`config.mk`:
```
export PLATFORM = asap7
export DESIGN_NAME = key_debounce
export DESIGN_NICKNAME = d
export VERILOG_FILES = /design/src/rtl/key_debounce.sv
export SDC_FILE = /design/constraint.sdc
export NUM_CORES = 1
export LEC_CHECK = 0
export ABC_AREA = 1
export ABC_CLOCK_PERIOD_IN_PS = 250
export BUFFER_PORTS_ARGS = -buffer_cell BUFx2_ASAP7_75t_R
export CAP_MARGIN = 20
export CORE_ASPECT_RATIO = 0.7
export CORE_MARGIN = 0.5
export CORE_UTILIZATION = 50
export CORNER = TC
export DETAILED_ROUTE_END_ITERATION = 7
export PLACE_DENSITY = 0.8
export SYNTH_ARGS = -nofsm -noshare
export SYNTH_HDL_FRONTEND = slang
export SYNTH_SLANG_ARGS = --single-unit
```
`constraint.sdc`:
```
# times in ps, capacitances in fF
create_clock -name CLK -period 250 [get_ports CLK]
set_input_delay 37.5 -clock CLK [delete_from_list [all_inputs] [get_ports CLK]]
set_output_delay 37.5 -clock CLK [all_outputs]
set_load 1 [all_outputs]
```
`src/rtl/key_debounce.sv`:
```
`timescale 1ns/1ps
// key_debounce
//
// Conditions the emulator's raw, bouncing, active-low push-button lines
// before they reach the KEY port of the design under emulation. Each line is
// synchronised into CLK by two flops, debounced by its own stability counter,
// and presented as a clean active-low level. One-cycle PRESS/RELEASE pulses
// are issued on the same edge that changes the debounced level.
//
// Compile-time option:
//   KEY_DEBOUNCE_AUTOREPEAT_EN  when defined, a key that stays down produces
//                               extra PRESS pulses REPEAT_DELAY cycles after
//                               the initial press and every REPEAT_PERIOD
//                               cycles after that. When undefined, no repeat
//                               logic exists and REPEAT_* are ignored.
//
// Parameters:
//   WIDTH            number of key lines
//   DEBOUNCE_CYCLES  synchronised cycles a new level must hold (>= 1)
//   REPEAT_DELAY     press-to-first-repeat distance in cycles (>= 1)
//   REPEAT_PERIOD    distance between repeat pulses in cycles (>= 1)
//
// Ports:
//   CLK      in   system clock, rising edge
//   RST      in   asynchronous reset, active-high
//   KEY_RAW  in   [WIDTH] raw key lines, 0 = pressed, asynchronous
//   KEY_OUT  out  [WIDTH] debounced key level, 0 = pressed
//   PRESS    out  [WIDTH] one-cycle pulse on debounced 1->0 (plus repeats)
//   RELEASE  out  [WIDTH] one-cycle pulse on debounced 0->1

module key_debounce #(
  parameter int WIDTH           = 4,
  parameter int DEBOUNCE_CYCLES = 16,
  parameter int REPEAT_DELAY    = 64,
  parameter int REPEAT_PERIOD   = 16
) (
  input  logic             CLK,
  input  logic             RST,
  input  logic [WIDTH-1:0] KEY_RAW,
  output logic [WIDTH-1:0] KEY_OUT,
  output logic [WIDTH-1:0] PRESS,
  output logic [WIDTH-1:0] RELEASE
);

  // Counter just wide enough to hold DEBOUNCE_CYCLES-1; a 1-cycle debounce
  // still gets a 1-bit counter that simply never leaves zero.
  localparam int CNT_W = (DEBOUNCE_CYCLES > 1) ? $clog2(DEBOUNCE_CYCLES) : 1;
  localparam logic [CNT_W-1:0] CNT_LAST = CNT_W'(DEBOUNCE_CYCLES - 1);

  if (DEBOUNCE_CYCLES < 1) begin : g_bad_debounce
    $error("key_debounce: DEBOUNCE_CYCLES must be at least 1");
  end
  if ((REPEAT_DELAY < 1) || (REPEAT_PERIOD < 1)) begin : g_bad_repeat
    $error("key_debounce: REPEAT_DELAY and REPEAT_PERIOD must be at least 1");
  end

  logic [WIDTH-1:0] s1_p0;
  logic [WIDTH-1:0] s2_p1;
  logic [CNT_W-1:0] cnt_p2 [WIDTH];
  logic [WIDTH-1:0] differ;
  logic [WIDTH-1:0] accept;
  logic [WIDTH-1:0] rpt_fire;

  // ---- stage p0/p1: two-flop synchroniser, idles at "released" ----
  always_ff @(posedge CLK or posedge RST) begin
    if (RST) begin
      s1_p0 <= '1;
      s2_p1 <= '1;
    end else begin
      s1_p0 <= KEY_RAW;
      s2_p1 <= s1_p0;
    end
  end

  // ---- stage p2: per-key stability counters ----
  // A key is accepted on the edge where its synchronised level has differed
  // from the debounced level for DEBOUNCE_CYCLES consecutive evaluations.
  always_comb begin
    differ = '0;
    accept = '0;
    for (int i = 0; i < WIDTH; i++) begin
      differ[i] = (s2_p1[i] != KEY_OUT[i]);
      accept[i] = differ[i] && (cnt_p2[i] == CNT_LAST);
    end
  end

  // Any cycle back at the accepted level restarts the count, which is what
  // rejects bounces shorter than the debounce window.
  always_ff @(posedge CLK or posedge RST) begin
    if (RST) begin
      for (int i = 0; i < WIDTH; i++) cnt_p2[i] <= '0;
    end else begin
      for (int i = 0; i < WIDTH; i++) begin
        if (!differ[i] || accept[i]) cnt_p2[i] <= '0;
        else                         cnt_p2[i] <= cnt_p2[i] + CNT_W'(1);
      end
    end
  end

`ifdef KEY_DEBOUNCE_AUTOREPEAT_EN
  localparam int RPT_MAX = (REPEAT_DELAY > REPEAT_PERIOD) ? REPEAT_DELAY : REPEAT_PERIOD;
  localparam int RPT_W   = (RPT_MAX > 1) ? $clog2(RPT_MAX) : 1;
  localparam logic [RPT_W-1:0] DELAY_LAST  = RPT_W'(REPEAT_DELAY - 1);
  localparam logic [RPT_W-1:0] PERIOD_LAST = RPT_W'(REPEAT_PERIOD - 1);

  logic [RPT_W-1:0] rpt_cnt_p2 [WIDTH];
  logic [WIDTH-1:0] rpt_periodic_p2;
  logic [WIDTH-1:0] held;

  // A key counts as held only while debounced-down and not being released on
  // this edge, so a release edge can never carry a repeat pulse. The first
  // target is REPEAT_DELAY, every later one REPEAT_PERIOD.
  always_comb begin
    held     = '0;
    rpt_fire = '0;
    for (int i = 0; i < WIDTH; i++) begin
      held[i]     = !KEY_OUT[i] && !accept[i];
      rpt_fire[i] = held[i] &&
                    (rpt_cnt_p2[i] == (rpt_periodic_p2[i] ? PERIOD_LAST : DELAY_LAST));
    end
  end

  // The counter sits at zero whenever the key is up, which also covers the
  // press edge itself: counting starts on the edge after the press pulse.
  always_ff @(posedge CLK or posedge RST) begin
    if (RST) begin
      for (int i = 0; i < WIDTH; i++) rpt_cnt_p2[i] <= '0;
      rpt_periodic_p2 <= '0;
    end else begin
      for (int i = 0; i < WIDTH; i++) begin
        if (!held[i]) begin
          rpt_cnt_p2[i]      <= '0;
          rpt_periodic_p2[i] <= 1'b0;
        end else if (rpt_fire[i]) begin
          rpt_cnt_p2[i]      <= '0;
          rpt_periodic_p2[i] <= 1'b1;
        end else begin
          rpt_cnt_p2[i]      <= rpt_cnt_p2[i] + RPT_W'(1);
        end
      end
    end
  end
`else
  assign rpt_fire = '0;
`endif

  // ---- stage p3: debounced level and edge pulses ----
  always_ff @(posedge CLK or posedge RST) begin
    if (RST) begin
      KEY_OUT <= '1;
      PRESS   <= '0;
      RELEASE <= '0;
    end else begin
      KEY_OUT <= (KEY_OUT & ~accept) | (s2_p1 & accept);
      PRESS   <= (accept & ~s2_p1) | rpt_fire;
      RELEASE <= accept & s2_p1;
    end
  end

endmodule

```
==> results.env, run 1 <==
M4_USE_GR_PCT=3.20
GR-USAGE-M2_PCT=15.1
DRIVE_GT1_SHARE_PCT=25.9
WORST-PATH-MAX-FANOUT=4
GLOBAL_ROUTE_TOTAL_OVERFLOW=0
STATIC-LEAKAGE-POWER_nW=16.7
ACHIEVABLE-FREQUENCY_GHz=4.80
DRC=0
GRT_MOST_USED_LAYER='M2'
TIMING.MAX_CAP.VIOLATIONS=0
MOST-COMMON-LAYOUT-CELLS='DFFASRHQNx1_ASAP7_75t_R (36), TIEHIx1_ASAP7_75t_R (36), INVx1_ASAP7_75t_R (34), BUFx2_ASAP7_75t_R (32), NAND2x1_ASAP7_75t_R (14)'
DP.FINAL_HPWL_UM=216
FINALMAXSLEWVIOLATIONS=0
POWER_REPORT.INTERNAL_TOTAL_mW=0.167
INSERTEDDIODECOUNT=0
GRTUSAGETOTAL_PCT=6.79
POST_CTS_REPAIR_RESIZE_COUNT=0
POST_DRT_WL_PER_CELL_UM=1.12
FINALWORSTSETUPSLACK_PS=41.5
CP_DATA_ARRIVAL_TIME_PS=171
CLOCK_SKEW_PS=5.68
H_TREE_LEVELS=2
DP_SLACK_PS=69.2
TRITONCTS='done'
NETSWITCHINGFRACTION_PCT=31.5
FILLERS=242
FINALWIRELENGTH_UM=285
POST_SYNTH_NUM_CELL_TYPES=16
FINAL.PERIOD_UTILIZATION_PCT=83.4
CLOCKBUFFERDEPTH=2
ANTENNA_VIOLATING_NETS_POST_ROUTE=0
ROOT_BUF_CELL='BUFx2_ASAP7_75t_R'
CLKSLEWWORSTSETUPHOLDPATHS_PS=32
GP_ROUTABILITY_CONGESTION=0.501
FLOW.AREA_GROWTH_FROM_SYNTHESIS_PCT=23.2
FP.DIEAREA_UM2=61.5
POSTSYNTHCELLCOUNT=143
CRITICAL_PATH.SLOWEST_CELL='DFFASRHQNx1_ASAP7_75t_R'
RSZ_0062_RAISED_AFTER_GLOBAL_ROUTING='false'
STATUS='completed'
CTS.SINKS=36
SYN-CELL-AREA_UM2=23.3
DRT_ITER0_DRC=23
MULTIINPUTGATEAREA_UM2=8.14
SYNTH_LARGEST_TYPE_AREA_FRACTION_PCT=58.5
YOSYSTOPAREACELL='DFFASRHQNx1_ASAP7_75t_R'
IOS=18
NUM_ROWS=21
FINAL-HOLD-VIOLATION-COUNT=0
VDD_IR_DROP_MAX_uV=2690
FINAL.SETUP.TNS_PS=0
POWER_FRAC_SEQ_PCT=49.9
P_CLK_SHARE_PCT=37.7
VIAS_IN_THE_FIRST_GLOBAL_ROUTE=1236
TIMING.CRITICAL_PATH.SLOWEST_CELL_DELAY_PS=77
POWER.SHARE.COMBINATIONAL_PCT=12.3
CRIT_CHAIN='INVx1 -> BUFx2'
GRT_MAX_DEGREE=37
AREA.SEQUENTIAL_UM2=13.6
VIAS_PER_CELL=5.14
CRITICAL_PATH.ENDPOINT_TYPE='primary output'
WORSTHOLDPATHTYPE='in2async'
CTSHOLDBUFFERS=8
POWER_PER_CELL_AREA_mW_PER_MM2=8510
P_SWITCHING_mW=0.0770
TIMING.CRITICAL_PATH.FROM_TYPE='flip-flop'
DRT_PRE_ANTENNA_ITERS=3
GRT_UTIL_M3_PCT=12.7
COUNT_OF_VIAS_PLACED_BY_THE_DETAILED_ROUTER=1305
FINAL_NET_COUNT=217
IO_BUFFERS=17
GLOBAL_ROUTE_WIRE_LENGTH_BEFORE_REPAIR_UM=509
YOSYS_REGISTER_BITS=36
WORST-SLEW-PIN-TRANSITION_PS=65.1
POST-CTS-SETUP-BUFFER-COUNT=0
FINALWORSTPATHREQUIREDPERIOD_PS=209
SYNTH-SEQ-AREA-SHARE_PCT=58.5
SYNTHTOPCELLSBYAREA='DFFASRHQNx1_ASAP7_75t_R (59%), INVx1_ASAP7_75t_R (6.4%), NAND2x1_ASAP7_75t_R (5.3%)'
DIE_WIDTH_UM=9.16
DESIGN.CORE.AREA_UM2=45.9
RELSLEWSLACK_PCT=79.7
SETUP_VIOLATORS_FINAL=0
REQUIRED_PS=213
FLOORPLAN.INITIALDENSITY_PCT=50.8
CLOCK_INSERTION_DELAY_AT_THE_LATER_PIN_OF_THE_SKEW_REPORT_PS=52
SYN-MEAN-INSTANCE-AREA_UM2=0.163
INSERTED_CLOCK_BUFFERS=5
CRIT_TYPE='reg2out'
DIEHEIGHT_UM=6.71
SYNTH.YOSYS.WARNINGS=1
area by class of cell:
type	instances	area share [%]
clock buffer	8	2.39
inverter	34	5.18
multi-input combinational	72	28.3
sequential	36	47.5
tap	42	4.26
tie	36	5.48
timing repair buffer	26	6.85
power by group through the flow:
stage / combinational (mW) / clock [mW] / sequential [mW]
after global placement: 0.0278 / 0 / 0.126
after CTS: 0.0301 / 0.0940 / 0.122
final: 0.0301 / 0.0922 / 0.122
after floorplan: 0.0243 / 0 / 0.125
after detailed placement: 0.0281 / 0 / 0.126
after global routing: 0.0321 / 0.0989 / 0.122
worst max-delay path: cells and delay by family, from the launching register on:
family	cells	cell delay [ps]
buf+inv	2	42
flops	1	77
metrics by stage:
stage	instance area [um2]	power, mW	cells	hold slack (ps)	utilization (%)
floorplan	24.8	0.149	178	27.1	-
global placement	27.5	0.153	238	42.9	59.8
detailed placement	27.5	0.154	238	43.0	59.8
CTS	28.7	0.246	254	7.21	62.5
global route	28.7	0.253	254	3.43	62.5
finish	28.7	0.244	254	6.29	62.5
final timing paths:
path,from,end,slack [ps],cells after the start
max reg2reg,cnt_p2[0],cnt_p2[3],67,4
max in group asynchronous,RST,s1_p0[0],191,3
min,RST,PRESS[2],6,3
min reg2reg,s1_p0[3],s2_p1[3],45,1
min in group CLK,KEY_RAW[3],s1_p0[3],17,3
max,KEY_OUT[3],KEY_OUT[3],41,2
sequential cells by signal, indices dropped and copies added (netlist names):
| name | count |
|---|---|
| s1_p0 | 4 |
| cnt_p2 | 16 |
| KEY_OUT | 4 |
| PRESS | 4 |
| RELEASE | 4 |
| s2_p1 | 4 |
Yosys cell counts:
master and instances:
AO21x1_ASAP7_75t_R 4, XOR2x2_ASAP7_75t_R 4, NAND2x2_ASAP7_75t_R 2, NAND2x1_ASAP7_75t_R 14
NAND3x1_ASAP7_75t_R 4, AND4x2_ASAP7_75t_R 2, NOR3x1_ASAP7_75t_R 4, AND4x1_ASAP7_75t_R 6
TIEHIx1_ASAP7_75t_R 1, AND2x2_ASAP7_75t_R 7, INVx1_ASAP7_75t_R 34, AOI21x1_ASAP7_75t_R 8
OAI21x1_ASAP7_75t_R 4, NOR2x2_ASAP7_75t_R 6, DFFASRHQNx1_ASAP7_75t_R 36, NOR2x1_ASAP7_75t_R 7
cells by family after synthesis:
group	after synthesis	share of synthesized area, %
xor+xnor	4	2.75
simple gates	52	24.6
flops	36	58.5
buf+inv	34	6.38
other cells	1	0.188
compound gates	16	7.50
per-layer routing:
| layer | share of wire (%) | vias to the layer above | wire length [um] |
|---|---|---|---|
| M3 | 47 | 53 | 135 |
| M4 | 6.7 | 19 | 19 |
| M7 | 0 | - | 0 |
| M6 | 0 | 0 | 0 |
| M1 | - | 533 | - |
| M2 | 42 | 700 | 121 |
| M5 | 2.8 | 0 | 8 |
Power figures use the tool's default switching activity.
==> inputs of run 2 (changes only) <==
Settings changed: ABC_CLOCK_PERIOD_IN_PS 250 to 210.
Clock period 250 ps to 210 ps, I/O delays scaled along.
==> results.env, run 2 (synthesized netlist as in run 1, its figures left out) <==
SETUP_VIOLATORS_FINAL=0  # unchanged
DP.FINAL_HPWL_UM=213  # was 216 um
FINALWORSTSETUPSLACK_PS=10.6  # was 41.5 ps
FINALWORSTPATHREQUIREDPERIOD_PS=199
IO_BUFFERS=17  # unchanged
FINALWIRELENGTH_UM=293  # was 285 um
GP_ROUTABILITY_CONGESTION=0.504  # was 0.501
WORST-PATH-MAX-FANOUT=4  # unchanged
TIMING.MAX_CAP.VIOLATIONS=0  # unchanged
ANTENNA_VIOLATING_NETS_POST_ROUTE=0  # unchanged
POST_DRT_WL_PER_CELL_UM=1.14  # was 1.12 um
CRIT_TYPE='reg2out'  # unchanged
VDD_IR_DROP_MAX_uV=3390  # was 2690 uV
TIMING.CRITICAL_PATH.FROM_TYPE='flip-flop'  # unchanged
ROUTED-WL-M4_UM=22  # was 19 um
WORST_PATH_DOMINANT_CELL_FAMILY='flip-flops'  # unchanged
FINAL.PERIOD_UTILIZATION_PCT=95.0
DRT_ITER0_DRC=41  # was 23
CRIT_START='KEY_OUT[0]'  # was KEY_OUT[3]
RELSLEWSLACK_PCT=78.9  # was 79.7%
CTS.SINKS=36  # unchanged
ROOT_BUF_CELL='BUFx2_ASAP7_75t_R'  # unchanged
FP.DIEAREA_UM2=61.5  # unchanged
CRITICAL_PATH.SLOWEST_CELL='DFFASRHQNx1_ASAP7_75t_R'  # unchanged
FLOW.AREA_GROWTH_FROM_SYNTHESIS_PCT=24.3  # was 23.2%
DRC=0  # unchanged
NUM_ROWS=21  # unchanged
TRITONCTS='done'  # unchanged
GLOBAL_ROUTE_TOTAL_OVERFLOW=0  # unchanged
INSERTED_CLOCK_BUFFERS=5  # unchanged
CRITICAL_PATH.ENDPOINT_TYPE='primary output'  # unchanged
INSERTEDDIODECOUNT=0  # unchanged
FINAL-HOLD-VIOLATION-COUNT=0  # unchanged
FINALMAXSLEWVIOLATIONS=0  # unchanged
MAX_FLOP_REGISTER='cnt_p2'  # unchanged
LARGEST_REG_FLOPS=16  # unchanged
VIAS_IN_THE_FIRST_GLOBAL_ROUTE=1225  # was 1,236
CRIT_CHAIN='INVx1 -> BUFx2'  # unchanged
GRTUSAGETOTAL_PCT=6.81  # was 6.79%
REQUIRED_PS=179  # was 213 ps
MIN_DELAY_STARTPOINT='KEY_RAW[1]'
CLOCK_INSERTION_DELAY_AT_THE_LATER_PIN_OF_THE_SKEW_REPORT_PS=51  # was 52 ps
WORST-SLEW-PIN-TRANSITION_PS=67.5  # was 65.1 ps
DIEHEIGHT_UM=6.71  # unchanged
CLKSLEWWORSTSETUPHOLDPATHS_PS=30  # was 32 ps
FINAL.SETUP.TNS_PS=0  # unchanged
DRT_PRE_ANTENNA_ITERS=3  # unchanged
STATUS='completed'  # unchanged
GRT_MAX_DEGREE=37  # unchanged
FLOORPLAN.INITIALDENSITY_PCT=50.8  # unchanged
COUNT_OF_VIAS_PLACED_BY_THE_DETAILED_ROUTER=1350  # was 1,305
ACHIEVABLE-FREQUENCY_GHz=5.01
WL_M2_UM=121  # unchanged
MOST-COMMON-LAYOUT-CELLS='DFFASRHQNx1_ASAP7_75t_R (36), TIEHIx1_ASAP7_75t_R (36), INVx1_ASAP7_75t_R (34), BUFx2_ASAP7_75t_R (33), NAND2x1_ASAP7_75t_R (14)'  # was DFFASRHQNx1_ASAP7_75t_R (36), TIEHIx1_ASAP7_75t_R (36), INVx1_ASAP7_75t_R (34), BUFx2_ASAP7_75t_R (32), NAND2x1_ASAP7_75t_R (14)
WL_M3_UM=141  # was 135 um
WORSTHOLDPATHTYPE='in2reg'  # was in2async
CP_DATA_ARRIVAL_TIME_PS=168  # was 171 ps
RR_STARTPOINT='KEY_OUT[1]'  # was cnt_p2[0]
FILLERS=238  # was 242
RSZ_0062_RAISED_AFTER_GLOBAL_ROUTING='false'  # unchanged
VIAS_PER_CELL=5.25  # was 5.14
DIE_WIDTH_UM=9.16  # unchanged
POWER_PER_CELL_AREA_mW_PER_MM2=10100  # was 8510 mW/mm2
IOS=18  # unchanged
FINAL_CORE_UTILIZATION_PCT=63.1  # was 62.5%
CLOCK_SKEW_PS=4.96  # was 5.68 ps
GLOBAL_ROUTE_WIRE_LENGTH_BEFORE_REPAIR_UM=510  # was 509 um
CRIT_BUF_INV=2  # unchanged
DESIGN.CORE.AREA_UM2=45.9  # unchanged
DRIVE_GT1_SHARE_PCT=27.0  # was 25.9%
FINAL_NET_COUNT=220  # was 217
H_TREE_LEVELS=2  # unchanged
DP_SLACK_PS=30.2  # was 69.2 ps
STATIC-LEAKAGE-POWER_nW=17.2  # was 16.7 nW
CLOCKBUFFERDEPTH=2  # unchanged
POST_CTS_REPAIR_RESIZE_COUNT=0  # unchanged
TIMING.CRITICAL_PATH.SLOWEST_CELL_DELAY_PS=76  # was 77 ps
## run 2: metal layers
metal,GRT usage (%),part of all wire [%]
M4,3.01,7.5
M5,2.93,2.7
M2,15.6,41
M7,0,0
M6,0,0
M3,12.5,48
## run 2: repair_timing
item | 4_1_cts | 5_1_grt
endpoints found under the hold margin | 4 | 4
hold buffers | 8 | 1
setup buffers | 0 | 2
setup endpoints to repair | 0 | 2
## run 2: power by group
| group | total, mW | internal, mW | switching (mW) | leakage, nW |
|---|---|---|---|---|
| combinational | 0.0363 | 0.0135 | 0.0227 | 10.9 |
| clock | 0.110 | 0.0494 | 0.0610 | 0.716 |
| sequential | 0.145 | 0.137 | 0.00858 | 5.57 |
## run 2: final timing paths
path,endpoint,slack (ps),cells past startpoint
worst max register to register,cnt_p2[9],21,4
min in group asynchronous,PRESS[2],17,4
max in group asynchronous,s1_p0[0],139,4
worst min register to register,s2_p1[3],45,1
worst max-delay path,KEY_OUT[0],11,2
worst min-delay path,s1_p0[1],11,3
## run 2: layout make-up
class / count / area, um2 / share of cell area (%)
tap: 42 / 1.22 / 4.23
clock buffer: 8 / 0.685 / 2.37
timing repair buffer: 29 / 2.22 / 7.65
multi-input combinational: 72 / 8.14 / 28.1
sequential: 36 / 13.6 / 47.1
inverter: 34 / 1.49 / 5.13
tie: 36 / 1.57 / 5.44
## run 2: worst reg2reg max path, delay by kind of cell (launching register included)
| kind | cells | stage delay, ps |
|---|---|---|
| XOR/XNOR | 1 | 37 |
| buffers and inverters | 2 | 45 |
| flip-flops | 1 | 73 |
| AND/OR/NAND/NOR | 1 | 14 |
## run 2: per-stage QoR
stage               power (mW)  hold slack [ps]  cells  cell area, um2
global route             0.302             5.74    257            29.0
detailed placement       0.183             37.0    238            27.5
finish                   0.292             10.5    257            29.0
global placement         0.183             36.9    238            27.5
CTS                      0.293             1.81    254            28.7
floorplan                0.178             21.1    178            24.8
==> inputs of run 3 (changes only) <==
Settings changed: ABC_CLOCK_PERIOD_IN_PS 210 to 250, RECOVER_POWER set to 25.
Clock period 210 ps to 250 ps, I/O delays scaled along.
==> results.env, run 3 (synthesized netlist as in run 1, its figures left out) <==
STATUS='completed'  # unchanged
MIN_DELAY_PATH_DEPTH=3  # unchanged
DRC=0  # unchanged
DRT_ITER0_DRC=23  # was 41
VIAS_PER_CELL=5.15  # was 5.25
MULTIINPUTGATEAREA_UM2=8.14  # unchanged
RELSLEWSLACK_PCT=47.2  # was 78.9%
INSERTEDDIODECOUNT=0  # unchanged
FINALWORSTPATHREQUIREDPERIOD_PS=208
PLACEDINSTANCEAREA_UM2=27.5  # unchanged
CLOCK_INSERTION_DELAY_AT_THE_LATER_PIN_OF_THE_SKEW_REPORT_PS=52  # was 51 ps
GRT_MAX_DEGREE=37  # unchanged
LARGEST_REG_FLOPS=16  # unchanged
DRIVE_GT1_SHARE_PCT=25.9  # was 27.0%
IO_BUFFERS=17  # unchanged
TIMING.CRITICAL_PATH.FROM_TYPE='flip-flop'  # unchanged
IOS=18  # unchanged
CLOCK_SKEW_PS=5.66  # was 4.96 ps
CRITICAL_PATH.ENDPOINT_TYPE='primary output'  # unchanged
VDD_IR_DROP_MAX_uV=2690  # was 3390 uV
REG2REGPATHDEPTH=4  # unchanged
CTS.SINKS=36  # unchanged
COUNT_OF_VIAS_PLACED_BY_THE_DETAILED_ROUTER=1307  # was 1,350
GP_ROUTABILITY_CONGESTION=0.501  # was 0.504
DESIGN.CORE.AREA_UM2=45.9  # unchanged
GLOBAL_ROUTE_TOTAL_OVERFLOW=0  # unchanged
GRTUSAGETOTAL_PCT=6.79  # was 6.81%
CLOCKBUFFERDEPTH=2  # unchanged
FINAL.PERIOD_UTILIZATION_PCT=83.4
POST_DRT_WL_PER_CELL_UM=1.12  # was 1.14 um
STDCELL_COUNT=254  # was 257
POWER_PER_CELL_AREA_mW_PER_MM2=8510  # was 10,100 mW/mm2
DIE_WIDTH_UM=9.16  # unchanged
FLOORPLAN.INITIALDENSITY_PCT=50.8  # unchanged
SETUP_VIOLATORS_FINAL=0  # unchanged
STATIC-LEAKAGE-POWER_nW=16.5  # was 17.2 nW
RSZ_0062_RAISED_AFTER_GLOBAL_ROUTING='false'  # unchanged
FP.DIEAREA_UM2=61.5  # unchanged
FINAL.SETUP.TNS_PS=0  # unchanged
CLKSLEWWORSTSETUPHOLDPATHS_PS=32  # was 30 ps
PLACEDCELLCOUNT=238  # unchanged
GLOBAL_ROUTE_WIRE_LENGTH_BEFORE_REPAIR_UM=509  # was 510 um
ROOT_BUF_CELL='BUFx2_ASAP7_75t_R'  # unchanged
FINAL.HOLD.WORST_SLACK_PS=17.1  # was 10.5 ps
WORST-SLEW-PIN-TRANSITION_PS=169  # was 67.5 ps
H_TREE_LEVELS=2  # unchanged
DP.FINAL_HPWL_UM=216  # was 213 um
FILLERS=243  # was 238
FINALWORSTSETUPSLACK_PS=41.5  # was 10.6 ps
ANTENNA_VIOLATING_NETS_POST_ROUTE=0  # unchanged
FINALMAXSLEWVIOLATIONS=0  # unchanged
WORSTHOLDPATHTYPE='in2reg'  # unchanged
FINALWIRELENGTH_UM=285  # was 293 um
CRIT_TYPE='reg2out'  # unchanged
MAX_FLOP_REGISTER='cnt_p2'  # unchanged
CP_DATA_ARRIVAL_TIME_PS=171  # was 168 ps
REQUIRED_PS=213  # was 179 ps
POST-CTS-SETUP-BUFFER-COUNT=0  # unchanged
DIEHEIGHT_UM=6.71  # unchanged
INSERTED_CLOCK_BUFFERS=5  # unchanged
DP_SLACK_PS=69.2  # was 30.2 ps
POST_ROUTE_CELL_AREA_UM2=28.6  # was 29.0 um2
FINAL_NET_COUNT=217  # was 220
FLOW.AREA_GROWTH_FROM_SYNTHESIS_PCT=22.9  # was 24.3%
DRT_PRE_ANTENNA_ITERS=3  # unchanged
MOST-COMMON-LAYOUT-CELLS='DFFASRHQNx1_ASAP7_75t_R (36), TIEHIx1_ASAP7_75t_R (36), INVx1_ASAP7_75t_R (34), BUFx2_ASAP7_75t_R (33), NAND2x1_ASAP7_75t_R (14)'  # unchanged
FINAL-HOLD-VIOLATION-COUNT=0  # unchanged
AREA.SEQUENTIAL_UM2=13.6  # unchanged
TIMING.MAX_CAP.VIOLATIONS=0  # unchanged
NUM_ROWS=21  # unchanged
TRITONCTS='done'  # unchanged
VIAS_IN_THE_FIRST_GLOBAL_ROUTE=1236  # was 1,225
ACHIEVABLE-FREQUENCY_GHz=4.80
WORST-PATH-MAX-FANOUT=4  # unchanged
==> run 3: changes by cell type in the layout (fill, tap and decap cells not counted) <==
cell and delta:
BUFx3_ASAP7_75t_R -2, BUFx6f_ASAP7_75t_R -1
==> run 3: repair_timing <==
item / CTS / global route
resized for setup: 0 / 0
hold buffers: 8 / 0
endpoints found under the hold margin: 4 / 0
==> run 3: final timing paths <==
kind	start	end	slack, ps
worst min-delay path	KEY_RAW[3]	s1_p0[3]	17
max in group asynchronous	RST	s1_p0[0]	131
min in group asynchronous	RST	PRESS[2]	35
worst max-delay path	KEY_OUT[3]	KEY_OUT[3]	42
worst max register to register	cnt_p2[0]	cnt_p2[3]	67
worst min register to register	s1_p0[3]	s2_p1[3]	45
==> run 3: worst max-delay path: stages (launching register included) <==
cell and delay (ps):
DFFASRHQNx1_ASAP7_75t_R 77, INVx1_ASAP7_75t_R 20, BUFx2_ASAP7_75t_R 22
==> run 3: final cells by class <==
type | count | area share, %
Multi-Input combinational cell | 72 | 28.4
Inverter | 34 | 5.19
Timing Repair Buffer | 26 | 6.62
Sequential cell | 36 | 47.6
Clock buffer | 8 | 2.39
Tap cell | 42 | 4.27
Tie cell | 36 | 5.50
==> run 3: power breakdown <==
group	total, mW	internal, mW	leakage, nW	switching, mW
registers	0.122	0.115	5.57	0.00720
logic	0.0297	0.0108	10.2	0.0189
clock network	0.0922	0.0414	0.716	0.0508
==> run 3: stage by stage <==
| step | utilization (%) | power (mW) |
|---|---|---|
| after CTS | 62.5 | 0.246 |
| after floorplan | - | 0.149 |
| after global routing | 62.4 | 0.253 |
| final | 62.4 | 0.244 |
| after global placement | 59.8 | 0.153 |
| after detailed placement | 59.8 | 0.154 |
==> run 3: routing by layer <==
metal	track usage, %	vias up	routed length, um
M7	0	-	0
M6	0	0	0
M2	15.1	702	121
M5	2.93	0	8
M3	12.7	53	135
M1	-	533	-
M4	3.20	19	19
